File: config.mk
export PLATFORM = ihp-sg13g2
export DESIGN_NAME = rikv_bus_arbiter
export DESIGN_NICKNAME = d
export VERILOG_FILES = /design/src/rtl/rikv_bus_pkg.sv /design/src/rtl/rikv_src_fifo.sv /design/src/rtl/rikv_bus_arbiter.sv
export SDC_FILE = /design/constraint.sdc
export NUM_CORES = 1
export LEC_CHECK = 0
export BUFFER_PORTS_ARGS = -buffer_cell sg13g2_buf_2
export CORE_ASPECT_RATIO = 0.6
export CORE_UTILIZATION = 30
export CTS_CLUSTER_DIAMETER = 200
export CTS_CLUSTER_SIZE = 8
export DETAILED_ROUTE_END_ITERATION = 10
export SLEW_MARGIN = 40
export SYNTH_ARGS = -nofsm -noshare
export SYNTH_HDL_FRONTEND = slang
export SYNTH_SLANG_ARGS = --single-unit
File: constraint.sdc
create_clock -name clock -period 1.27 [get_ports clock]
set_clock_uncertainty 0.15 [all_clocks]
set_input_delay 0.1905 -clock clock [delete_from_list [all_inputs] [get_ports clock]]
set_output_delay 0.1905 -clock clock [all_outputs]
set_load 0.05 [all_outputs]
File: src/rtl/rikv_bus_pkg.sv
// Shared types and helpers for the rikv iBus/dBus arbiter slice.
package rikv_bus_pkg;

  // Which requester a command or outstanding read belongs to
  typedef enum logic {
    SRC_IBUS = 1'b0,
    SRC_DBUS = 1'b1
  } src_e;

  // Arbiter states: idle, or holding a granted command for one source
  typedef enum logic [1:0] {
    ST_IDLE    = 2'd0,
    ST_GRANT_I = 2'd1,
    ST_GRANT_D = 2'd2
  } arb_state_e;

  // dBus access size encodings
  localparam logic [1:0] SIZE_B = 2'd0;
  localparam logic [1:0] SIZE_H = 2'd1;
  localparam logic [1:0] SIZE_W = 2'd2;

  localparam logic [3:0] MASK_ALL = 4'b1111;

  // Byte enables for an access of the given size at the given byte offset
  function automatic logic [3:0] byteMask(input logic [1:0] size, input logic [1:0] addrLow);
    logic [3:0] mask;
    case (size)
      SIZE_B:  mask = 4'b0001 << addrLow;
      SIZE_H:  mask = 4'b0011 << {addrLow[1], 1'b0};
      default: mask = MASK_ALL;
    endcase
    return mask;
  endfunction

endpackage

File: src/rtl/rikv_src_fifo.sv
// In-order FIFO of source tags, one entry per outstanding memory read.
module rikv_src_fifo
  import rikv_bus_pkg::*;
#(
  parameter int DEPTH = 2,
  localparam int CNT_W = $clog2(DEPTH + 1),
  localparam int PTR_W = (DEPTH > 1) ? $clog2(DEPTH) : 1
) (
  input  logic             clock,
  input  logic             reset,
  input  logic             push,
  input  src_e             pushSrc,
  input  logic             pop,
  output src_e             head,
  output logic [CNT_W-1:0] count,
  output logic             full,
  output logic             empty
);

  src_e             slots [DEPTH];
  logic [PTR_W-1:0] wrPtr;
  logic [PTR_W-1:0] rdPtr;
  logic             wrEn;
  logic             rdEn;

  function automatic logic [PTR_W-1:0] nextPtr(input logic [PTR_W-1:0] ptr);
    return (ptr == PTR_W'(DEPTH - 1)) ? '0 : ptr + PTR_W'(1);
  endfunction

  // Status flags and guarded enables so the FIFO never over/underflows
  always_comb begin
    full  = (count == CNT_W'(DEPTH));
    empty = (count == '0);
    wrEn  = push && !full;
    rdEn  = pop && !empty;
    head  = slots[rdPtr];
  end

  // Pointers and occupancy; a simultaneous push and pop leaves the count alone
  always_ff @(posedge clock) begin
    if (reset) begin
      wrPtr <= '0;
      rdPtr <= '0;
      count <= '0;
    end else begin
      if (wrEn) wrPtr <= nextPtr(wrPtr);
      if (rdEn) rdPtr <= nextPtr(rdPtr);
      case ({wrEn, rdEn})
        2'b10:   count <= count + CNT_W'(1);
        2'b01:   count <= count - CNT_W'(1);
        default: count <= count;
      endcase
    end
  end

  // Tag storage needs no reset; entries are only read once written
  always_ff @(posedge clock) begin
    if (wrEn) slots[wrPtr] <= pushSrc;
  end

endmodule

File: src/rtl/rikv_bus_arbiter.sv
// Merges rikv iBus and dBus onto one memory port with dBus priority,
// a starvation guard for iBus, and in-order read response routing.
module rikv_bus_arbiter
  import rikv_bus_pkg::*;
#(
  parameter int PENDING_DEPTH = 2,
  parameter int STARVE_LIMIT  = 4
) (
  input  logic        clock,
  input  logic        reset,
  input  logic        ibus_cmd_valid,
  output logic        ibus_cmd_ready,
  input  logic [31:0] ibus_cmd_payload_pc,
  output logic        ibus_rsp_ready,
  output logic [31:0] ibus_rsp_inst,
  input  logic        dbus_cmd_valid,
  output logic        dbus_cmd_ready,
  input  logic        dbus_cmd_payload_wr,
  input  logic [31:0] dbus_cmd_payload_address,
  input  logic [31:0] dbus_cmd_payload_data,
  input  logic [1:0]  dbus_cmd_payload_size,
  output logic        dbus_rsp_ready,
  output logic [31:0] dbus_rsp_data,
  output logic        mem_cmd_valid,
  input  logic        mem_cmd_ready,
  output logic        mem_cmd_wr,
  output logic [31:0] mem_cmd_address,
  output logic [31:0] mem_cmd_data,
  output logic [3:0]  mem_cmd_mask,
  input  logic        mem_rsp_valid,
  input  logic [31:0] mem_rsp_data,
  output logic        rsp_unexpected
);

  localparam int CNT_W    = $clog2(PENDING_DEPTH + 1);
  localparam int STARVE_W = $clog2(STARVE_LIMIT + 1);

  arb_state_e          state;
  logic [STARVE_W-1:0] starveCnt;
  logic [CNT_W-1:0]    pendingCount;
  logic                fifoFull;
  logic                fifoEmpty;
  src_e                fifoHead;
  src_e                pushSrc;
  logic                readRoom;
  logic                ibusEligible;
  logic                dbusEligible;
  logic                starved;
  logic                grantIbus;
  logic                grantDbus;
  logic                pushRead;
  logic                popRead;
  logic                unusedBits;

  // The low pc bits are ignored because fetches are always word-wide
  assign unusedBits = ^{ibus_cmd_payload_pc[1:0], fifoFull};

  // Arbitration is only live in IDLE and out of reset; reads need FIFO room
  always_comb begin
    readRoom     = (pendingCount < CNT_W'(PENDING_DEPTH));
    ibusEligible = ibus_cmd_valid && readRoom;
    dbusEligible = dbus_cmd_valid && (dbus_cmd_payload_wr || readRoom);
    starved      = (starveCnt == STARVE_W'(STARVE_LIMIT));
    grantIbus    = !reset && (state == ST_IDLE) && ibusEligible && (starved || !dbusEligible);
    grantDbus    = !reset && (state == ST_IDLE) && dbusEligible && !(ibusEligible && starved);
    ibus_cmd_ready = grantIbus;
    dbus_cmd_ready = grantDbus;
  end

  // Read bookkeeping and combinational routing of responses to the issuing source
  always_comb begin
    pushSrc        = (state == ST_GRANT_D) ? SRC_DBUS : SRC_IBUS;
    pushRead       = mem_cmd_valid && mem_cmd_ready && !mem_cmd_wr;
    popRead        = mem_rsp_valid && !fifoEmpty && !reset;
    ibus_rsp_ready = popRead && (fifoHead == SRC_IBUS);
    dbus_rsp_ready = popRead && (fifoHead == SRC_DBUS);
    ibus_rsp_inst  = ibus_rsp_ready ? mem_rsp_data : '0;
    dbus_rsp_data  = dbus_rsp_ready ? mem_rsp_data : '0;
  end

  // Command FSM: capture the winner's payload, then hold it until memory accepts
  always_ff @(posedge clock) begin
    if (reset) begin
      state           <= ST_IDLE;
      mem_cmd_valid   <= 1'b0;
      mem_cmd_wr      <= 1'b0;
      mem_cmd_address <= '0;
      mem_cmd_data    <= '0;
      mem_cmd_mask    <= '0;
    end else begin
      case (state)
        ST_IDLE: begin
          if (grantIbus) begin
            state           <= ST_GRANT_I;
            mem_cmd_valid   <= 1'b1;
            mem_cmd_wr      <= 1'b0;
            mem_cmd_address <= {ibus_cmd_payload_pc[31:2], 2'b00};
            mem_cmd_data    <= '0;
            mem_cmd_mask    <= MASK_ALL;
          end else if (grantDbus) begin
            state           <= ST_GRANT_D;
            mem_cmd_valid   <= 1'b1;
            mem_cmd_wr      <= dbus_cmd_payload_wr;
            mem_cmd_address <= {dbus_cmd_payload_address[31:2], 2'b00};
            mem_cmd_data    <= dbus_cmd_payload_data;
            mem_cmd_mask    <= byteMask(dbus_cmd_payload_size, dbus_cmd_payload_address[1:0]);
          end
        end
        ST_GRANT_I, ST_GRANT_D: begin
          if (mem_cmd_ready) begin
            state         <= ST_IDLE;
            mem_cmd_valid <= 1'b0;
          end
        end
        default: begin
          state         <= ST_IDLE;
          mem_cmd_valid <= 1'b0;
        end
      endcase
    end
  end

  // Count consecutive dBus wins while iBus waits; any iBus grant or idle iBus clears it
  always_ff @(posedge clock) begin
    if (reset || !ibus_cmd_valid || grantIbus) begin
      starveCnt <= '0;
    end else if (grantDbus && !starved) begin
      starveCnt <= starveCnt + STARVE_W'(1);
    end
  end

  // Sticky flag for a response that arrives with nothing outstanding
  always_ff @(posedge clock) begin
    if (reset) begin
      rsp_unexpected <= 1'b0;
    end else if (mem_rsp_valid && fifoEmpty) begin
      rsp_unexpected <= 1'b1;
    end
  end

  rikv_src_fifo #(
    .DEPTH(PENDING_DEPTH)
  ) srcFifo (
    .clock   (clock),
    .reset   (reset),
    .push    (pushRead),
    .pushSrc (pushSrc),
    .pop     (popRead),
    .head    (fifoHead),
    .count   (pendingCount),
    .full    (fifoFull),
    .empty   (fifoEmpty)
  );

endmodule

## Word-level counts from Yosys, hierarchy flattened

Memories as Yosys holds them, arrays and structs flattened. A register that Yosys moved wholly into a read port is not among the register bits.
Index checks and enable logic that the tools add are counted.

| storage, ports and cells | value |
|---|---|
| bits in writable memories | 2 |
| bits of input ports | 137 |
| memories kept | 1 |
| logic and storage cells | 95 |
| output and inout port bits | 139 |
| bits in registers | 80 |

| operators by class | value |
|---|---|
| bitwise operators | 1 |
| add/subtract/negate cells | 5 |
| reduce and logical (&&, ||, !) cells | 38 |
| $lt $le $gt $ge | 1 |
| equality and inequality tests | 9 |
| multiplexer cells | 27 |
| shift operators | 2 |

Memories:

| memory | words | bits a word | read ports | clocked after Yosys merged registers in | write ports | line | text |
|---|---|---|---|---|---|---|---|
| srcFifo.slots | 2 | 1 | 1 | 1 | 1 | rikv_src_fifo.sv:20 | `src_e slots [DEPTH];` |

Operator list:

| kind | count |
|---|---|
| two-way mux 32 bit | 6 |
| logical AND 1 bit | 18 |
| two-way mux 1 bit | 12 |
| zero test 1 bit | 8 |
| two-way mux 4 bit | 2 |
| one-hot mux 2 bit (2 select lines) | 2 |
| one-hot mux 4 bit (2 select lines) | 1 |
| == test 2 x 1 -> 1 bit (second input constant) | 3 |
| == test 2 bit (second input constant) | 3 |
| zero test 2 bit | 3 |
| two-way mux 2 bit | 3 |
| logical OR 1 bit | 4 |
| AND reduction 2 bit | 2 |
| nonzero test 2 bit | 2 |
| << shifter 1 x 2 -> 4 bit (first input constant) | 1 |
| << shifter 2 x 2 -> 4 bit (first input constant) | 1 |
| adder 3 x 1 -> 3 bit (second input constant) | 1 |
| == test 3 bit (second input constant) | 1 |
| inequality test 3 bit (second input constant) | 1 |
| adder 1 bit (second input constant) | 2 |
| adder 2 x 1 -> 2 bit (second input constant) | 1 |
| less-than comparator 2 bit (second input constant) | 1 |
| inequality test 2 bit (second input constant) | 1 |
| one-hot mux 1 bit (2 select lines) | 1 |
| other kinds (3) | 3 |

## Logic depth before layout (Yosys ltp)

Gate-level depths: netlist of the first run.

| logic depth | value |
|---|---|
| depth after elaboration | 8 |
| mapped depth | 10 |
| depth with buffers taken out | 6 |

## Modules after synthesis

A second synthesis of the first run with hierarchy kept.

| second synthesis, totals | value |
|---|---|
| cell total of the unflattened synthesis | 514 |
| area, all modules | 8,177.5 um^2 |

By module, submodules not included:

| module | times used | cells an instance | area an instance (um^2) | seq. area each (um^2) |
|---|---|---|---|---|
| rikv_bus_arbiter | 1 | 480 | 7,547.9 | 3,625.2 |
| rikv_src_fifo | 1 | 34 | 629.6 | 342.9 |

## Least setup slack after synthesis of the first run

Ideal clock, no wire load.

| timing | value |
|---|---|
| kind | reg-to-output |
| start | register srcFifo.count[1] |
| end | output port dbus_rsp_data[22] |
| cell stages (with the launch flop) | 8 |
| path buffers | 3 |
| data arrival time | 1,032 ps |
| slack | -102 ps |
| required time | 929 ps |
| cell sequence | dfrbpq_1 buf_8 o21ai_1 nor2_1 and2_1 buf_2 buf_4 and2_1 |

| between the ends | value |
|---|---|
| cells in the longest elaborated chain, start to end | 6 |

Ends and longest elaborated chain:

| what | line | text |
|---|---|---|
| start, declared | rikv_src_fifo.sv:15 | `output logic [CNT_W-1:0] count,` |
| start signal, assigned | rikv_src_fifo.sv:49 | `2'b10: count <= count + CNT_W'(1);` |
| start signal, assigned | rikv_src_fifo.sv:50 | `2'b01: count <= count - CNT_W'(1);` |
| start signal, assigned | rikv_src_fifo.sv:51 | `default: count <= count;` |
| zero test 2 bit | rikv_src_fifo.sv:33 | `empty = (count == '0);` |
| zero test 1 bit | rikv_bus_arbiter.sv:74 | `popRead = mem_rsp_valid && !fifoEmpty && !reset;` |
| logical AND 1 bit (2 in series) | rikv_bus_arbiter.sv:74 |  |
| logical AND 1 bit | rikv_bus_arbiter.sv:76 | `dbus_rsp_ready = popRead && (fifoHead == SRC_DBUS);` |
| named net dbus_rsp_ready | rikv_bus_arbiter.sv:22 | `output logic dbus_rsp_ready,` |
| two-way mux 32 bit | rikv_bus_arbiter.sv:78 | `dbus_rsp_data = dbus_rsp_ready ? mem_rsp_data : '0;` |
| end, declared | rikv_bus_arbiter.sv:23 | `output logic [31:0] dbus_rsp_data,` |

The timed path passes the listed nets, and every way through them passes these cells.

## Final worst setup path of the first run

| timing | value |
|---|---|
| start | register srcFifo.count[1] |
| end | output port ibus_cmd_ready |

| between the ends | value |
|---|---|
| cells in the longest elaborated chain, start to end | 6 |
| elaborated cells on any way between the ends | 8 |
| those cells by class | order compare: 1; reduce/logical: 7 |

Ends and longest elaborated chain:

| what | line | text |
|---|---|---|
| less-than comparator 2 bit * | rikv_bus_arbiter.sv:60 | `readRoom = (pendingCount < CNT_W'(PENDING_DEPTH));` |
| logical OR 1 bit | rikv_bus_arbiter.sv:62 | `dbusEligible = dbus_cmd_valid && (dbus_cmd_payload_wr \|\| readRoom);` |
| logical AND 1 bit | rikv_bus_arbiter.sv:62 |  |
| zero test 1 bit | rikv_bus_arbiter.sv:64 | `grantIbus = !reset && (state == ST_IDLE) && ibusEligible && (starved \|\| !dbusEligible);` |
| logical OR 1 bit | rikv_bus_arbiter.sv:64 |  |
| logical AND 1 bit * | rikv_bus_arbiter.sv:64 |  |
| end, declared | rikv_bus_arbiter.sv:12 | `output logic ibus_cmd_ready,` |

Mark *: on every way between the ends. The rest lies on a longest branch, timed or not.

==> results of run 1 <==
path summary, 6_finish.rpt:
path	depth (start not counted)	startpoint	to
setup reg to reg	12	srcFifo.count[1]	mem_cmd_mask[1]
setup / recovery	9	srcFifo.count[1]	ibus_cmd_ready
hold / removal	4	ibus_cmd_valid	starveCnt[2]
hold reg to reg	2	mem_cmd_data[26]	mem_cmd_data[26]
cells in the mapped netlist:
cell / number / share of area, %
a21oi_1: 138 / 16
buf_2: 14 / 1.6
nor3_2: 2 / 0.41
nand2b_1: 5 / 0.56
inv_2: 1 / 0.090
nor3_1: 1 / 0.11
buf_1: 15 / 1.4
o21ai_1: 37 / 4.2
inv_1: 34 / 2.3
and4_1: 1 / 0.18
tielo: 1 / 0.090
inv_16: 1 / 0.43
a21o_1: 1 / 0.16
xnor2_1: 2 / 0.36
buf_4: 7 / 1.3
nor2b_1: 6 / 0.68
nor2_1: 13 / 1.2
and2_1: 65 / 7.3
tiehi: 1 / 0.090
nand4_1: 1 / 0.14
buf_16: 1 / 0.56
or2_1: 3 / 0.34
buf_8: 10 / 2.9
mux2_1: 3 / 0.68
or3_1: 1 / 0.16
xor2_1: 4 / 0.72
nand3_1: 7 / 0.79
nand2_1: 71 / 6.4
nor2_2: 1 / 0.14
nand2_2: 1 / 0.14
dfrbpq_1: 81 / 49
logic make-up (layout without fill, tap and decap cells):
kind of cell / Yosys count / count (layout)
other: 2 / 83
XOR/XNOR: 6 / 6
buffers and inverters: 83 / 572
flip-flops: 81 / 81
AO/OA/AOI/OAI: 176 / 176
AND/OR/NAND/NOR: 178 / 178
multiplexers: 3 / 3
routing by layer:
| metal | track usage [%] | routed length [microns] |
|---|---|---|
| Metal4 | 0.07818 | 371 |
| Metal2 | 22.63 | 16410 |
| Metal3 | 14.31 | 12360 |
| Metal5 | 0 | 4 |
repair_timing:
action / in CTS / in global routing
resized for setup: 179 / 233
hold buffers: 94 / 0
setup endpoints to repair: 129 / 144
endpoints found under the hold margin: 64 / 0
setup buffers: 13 / 29
pin swaps: 41 / 118
per-stage QoR:
step / setup TNS, ns / setup WS, ns / power (mW) / hold slack (ns)
final: -30.48 / -0.2904 / 8.399 / 0.03747
after global routing: -40.76 / -0.3730 / 8.672 / 0.04324
after CTS: -25.00 / -0.2760 / 8.108 / 0.01816
after detailed placement: -7.737 / -0.1149 / 4.940 / 0.1360
after global placement: -6.055 / -0.08534 / 4.927 / 0.1330
after floorplan: 0 / 0.002841 / 4.462 / 0.1427
area by class of cell:
cell class              instances  share of cell area [%]
repair buffers                504                   45.16
multi-input cells             363                   22.79
flip-flops and latches         81                   22.55
clock buffers                  17                   4.257
tie cells                      83                   3.422
inverters                      36                   1.361
clock inverters                15                  0.4638
state kept, by name, summed over array words and instances, names as in the netlist, named ones only:
| signal | flops |
|---|---|
| srcFifo.rdPtr | 1 |
| mem_cmd_valid | 1 |
| mem_cmd_address | 30 |
| state | 2 |
| mem_cmd_mask | 4 |
| mem_cmd_wr | 1 |
| rsp_unexpected | 1 |
| srcFifo.wrPtr | 1 |
| srcFifo.count | 2 |
| srcFifo.slots | 2 |
| starveCnt | 3 |
| mem_cmd_data | 32 |
critical path: stages, from the launching register on:
cell,delay [ns]
dfrbpq_2,0.19
buf_2,0.08
buf_8,0.08
nand2b_2,0.11
buf_2,0.09
nor2b_2,0.06
nand3_1,0.10
buf_4,0.12
inv_8,0.03
buf_16,0.07
power by group through the flow:
stage | Combinational [mW] | Sequential (mW) | Clock (mW)
after CTS | 1.49 | 3.74 | 2.88
after global placement | 1.17 | 3.76 | 0
after detailed placement | 1.17 | 3.77 | 0
after floorplan | 0.491 | 3.97 | 0
after global routing | 1.94 | 3.76 | 2.98
final | 1.84 | 3.74 | 2.82
==> results_dict.tcl, run 1 <==
set metrics [dict create \
    wl_microns 29150 \
    post-route-min-period_ns 1.560 \
    stdcell_count 1099 \
    peakVddDrop_v 0.008414 \
    hold_viol 0 \
    gr-usage-all-layers_pct 9.009 \
    post_drt_wl_per_cell_microns 26.53 \
    finalCritPeriodShare_pct 122.9 \
    h-tree-depth 4 \
    yosys_warnings 1 \
    syn_avg_cell_area_sq_um 15.24 \
    dp.cells 937 \
    final_cell_mix "buf_2 (217), buf_8 (98), dlygate4sd3_1 (94), a21oi_2 (90), tiehi (81)" \
    stdcell_area_sq_um 17600 \
    first_global_vias 5506 \
    drc 0 \
    crit_arrival_ns 1.22 \
    die_w_microns 246.6 \
    grt_overflow 0 \
    core-area_sq_um 26350 \
    areaGrowthSynthToFinish_pct 118.4 \
    critPathKind "reg2out" \
    r2r_slack_ns -0.27 \
    setup_ws_ns -0.2904 \
    multiInputGateArea_sq_um 4012 \
    synth_comb_area_leader "compound AO/OA/AOI/OAI gates" \
    failed_checks "max-fanout violations, negative setup slack" \
    rsz0062_at_grt "true" \
    die_h_microns 162.0 \
    tap_cells 0 \
    max-clock-path-buffers 2 \
    gp_congestion 0.5763 \
    syn_area_sq_um 8061 \
    slew_viol_final 0 \
    cts.clk_slew.worst_paths_ns 0.03 \
    holdCritPathClass "in2reg" \
    diodes 0 \
    max_slew.worst_pin.slew_ns 0.2086 \
    synthMuxAreaShare_pct 0.6752 \
    p_leak_nw 779.5 \
    p_per_area_nw_per_um2 477.1 \
    swShare_pct 22.10 \
    nNetsFinal 1223 \
    rows 33 \
    root_buffer "buf_8" \
    drt_iter0_markers 189 \
    yosysUniqueCellTypes 31 \
    clock_latency_ns 0.29 \
    final_layout_size_suffix_gt1_share_pct 52.32 \
    crit_fanout 3 \
    start_util_pct 30.60 \
    vias_per_cell 4.851 \
    cts_sinks 81 \
    grt_pass1_wl_microns 40770 \
    drtAntennaViolNets 0 \
    num_io_pins 276 \
    layout_commonest_cell "buf_2" \
    cts_made_buffers 17 \
    fmax_mhz 640.8 \
    regArea_sq_um 3970 \
    die_area_sq_um 39950 \
    synth-compound-area-share_pct 19.85 \
    finalSetupViolCount 144 \
    cts_tree "done" \
    fillers 1229 \
    max_slew_margin_pct 91.68 \
    combinationalPowerShare_pct 21.9 \
    maxCapViolations 0 \
    clockPowerShare_pct 33.6 \
    switchingPower_mw 1.856 \
    portBuffers 271 \
    status "finished with violations" \
    placed_area_sq_um 11840 \
    vias 5331 \
    utilization_pct 66.82 \
    antenna_found_initial 0 \
    critPathCaptureType "output pin" \
    synthSimpleGateAreaFrac_pct 18.50 \
    drv_fanout 1 \
    syn_inst 529 \
    dp_hpwl_microns 20080 \
    ys_seq_elements 81 \
    grt_max_degree 17 \
    internal_power_mw 6.542 \
    ys_seq_area_share_pct 49.22 \
    crit_required_ns 0.93 \
    power_frac_seq_pct 44.6 \
    synth_xor_area_share_pct 1.080 \
    drtPass1Iterations 4 \
    start_kind "register" \
]
Power figures use the tool's default switching activity.
==> run 2, diff against run 1 <==
SKIP_CTS_REPAIR_TIMING = 1   (was not set)
==> run 2 against run 1 <==
Clock power about the same. First-iteration DRC count decreased by 16%. Worst setup slack about the same. Combinational power decreased by 17%. Core utilization decreased by 6.7 points. Cell count decreased by 2.0%. The flow still finishes with violations (max-fanout violations, negative setup slack). Register-to-register slack improved by 0.06 ns. Sequential share of layout area increased by 2.5 points. Global-route usage decreased by 1.3 points. Worst hold slack got worse by 0.033 ns.
==> results_dict.tcl, run 2 (synthesis gave the netlist of run 1 again) <==
set metrics [dict create \
    grt_pass1_wl_microns 35070 \
    final_cell_mix "buf_2 (220), a21oi_1 (122), buf_8 (109), dlygate4sd3_1 (93), tiehi (81)" \
    failed_checks "max-fanout violations, negative setup slack" \
    drv_fanout 1 \
    crit_required_ns 0.93 \
    finalCritPeriodShare_pct 122.8 \
    fmax_mhz 641.0 \
    p_per_area_nw_per_um2 510.2 \
    crit_path_top_delay_cell "dfrbpq_2" \
    post-route-min-period_ns 1.560 \
    dp.cells 937 \
    power_mw 8.082 \
    holdCritPathClass "in2reg" \
    p_leak_nw 831.9 \
    status "finished with violations" \
    num_io_pins 276 \
    setup_ws_ns -0.2900 \
    vias_per_cell 4.857 \
    first_global_vias 5037 \
    critPathKind "reg2out" \
    dp_hpwl_microns 20080 \
    final.setup.tns_ns -21.99 \
    die_area_sq_um 39950 \
    max_slew.worst_pin.slew_ns 0.2216 \
    clock_latency_ns 0.29 \
    rsz0062_at_grt "true" \
    largest_register_ffs 32 \
    critPathCaptureType "output pin" \
    areaGrowthSynthToFinish_pct 96.49 \
    die_h_microns 162.0 \
    crit_chain "o21ai_1 > buf_2 > nor3_2 > buf_8 > buf_8 > and2_1 > buf_8" \
    cts.clk_slew.worst_paths_ns 0.03 \
    vias 5231 \
    drc 0 \
    drt_iter0_markers 159 \
    core-area_sq_um 26350 \
    peakVddDrop_v 0.01251 \
    grt_overflow 0 \
    portBuffers 271 \
    r2r_slack_ns -0.21 \
    hold_viol 0 \
    gp_congestion 0.5763 \
    drtPass1Iterations 4 \
    drtAntennaViolNets 0 \
    post_drt_wl_per_cell_microns 25.37 \
    largest-register "mem_cmd_data" \
    rows 33 \
    slew_viol_final 0 \
    start_kind "register" \
    tap_cells 0 \
    max_slew_margin_pct 91.16 \
    gr-usage-all-layers_pct 7.695 \
    critical-path-max-stage-delay_ns 0.19 \
    crit_path_frequent_cell "buf_8" \
    grt_max_degree 17 \
    root_buffer "buf_8" \
    diodes 0 \
    wl_microns 27320 \
    stdcell_count 1077 \
    cts_made_buffers 17 \
    largest_registers "mem_cmd_data: 32 flops, mem_cmd_address: 30 flops, mem_cmd_mask: 4 flops" \
    maxCapViolations 0 \
    h-tree-depth 4 \
    antenna_found_initial 0 \
    final_layout_size_suffix_gt1_share_pct 40.39 \
    crit_fanout 8 \
    crit_arrival_ns 1.22 \
    layout_commonest_cell "buf_2" \
    finalSetupViolCount 133 \
    start_util_pct 30.60 \
    utilization_pct 60.12 \
    nNetsFinal 1201 \
    max-clock-path-buffers 2 \
    cts_sinks 81 \
    cts_tree "done" \
    die_w_microns 246.6 \
]
==> run 2: cell types whose count changed in the layout (fill, tap and decap cells not counted), sizes merged <==
cell,previous run,this run
buf,427,406
dlygate4sd3,94,93
==> run 2: final timing paths <==
path                         start                  end  cells after the start
setup / recovery  srcFifo.count[1]    ibus_rsp_inst[21]                      7
hold / removal       mem_cmd_ready             state[0]                      4
setup reg to reg  srcFifo.count[1]  mem_cmd_address[13]                     11
hold reg to reg   mem_cmd_data[26]     mem_cmd_data[26]                      2
==> run 2: stage by stage <==
stage | setup WS (ns) | area (sq um) | hold slack, ns
6_report | -0.2900 | 15840 | 0.004195
5_1_grt | -0.3685 | 15840 | 0.01195
2_1_floorplan | 0.002841 | 8800 | 0.1427
3_5_place_dp | -0.1149 | 11840 | 0.1360
3_3_place_gp | -0.08534 | 11840 | 0.1330
4_1_cts | -0.4142 | 12670 | -0.1283
==> run 2: where the power goes <==
group	total (mW)	internal (mW)	switching, mW
Combinational	1.53	0.749	0.785
Clock	2.81	1.92	0.891
Sequential	3.74	3.68	0.0606
==> run 2: metal layers <==
layer	track usage (%)	vias up	wire (microns)
Metal1	-	2797	-
Metal2	16.99	2362	15000
Metal3	14.05	72	11960
Metal4	0	0	354
Metal5	0	-	0
==> run 2: critical path: cells and delay by family, from the launching register on <==
family	cells	cell delay, ns
AOI/OAI and AO/OA	1	0.10
buffers and inverters	4	0.40
DFF	1	0.19
and+or+nand+nor	2	0.23
==> run 2: layout make-up <==
class / instances / area, sq um
clock buffers: 17 / 749.3
clock inverters: 15 / 81.65
fillers: 1411 / 10510
inverters: 36 / 239.5
multi-input cells: 363 / 3435
flip-flops and latches: 81 / 3972
tie cells: 83 / 602.4
repair buffers: 482 / 6760
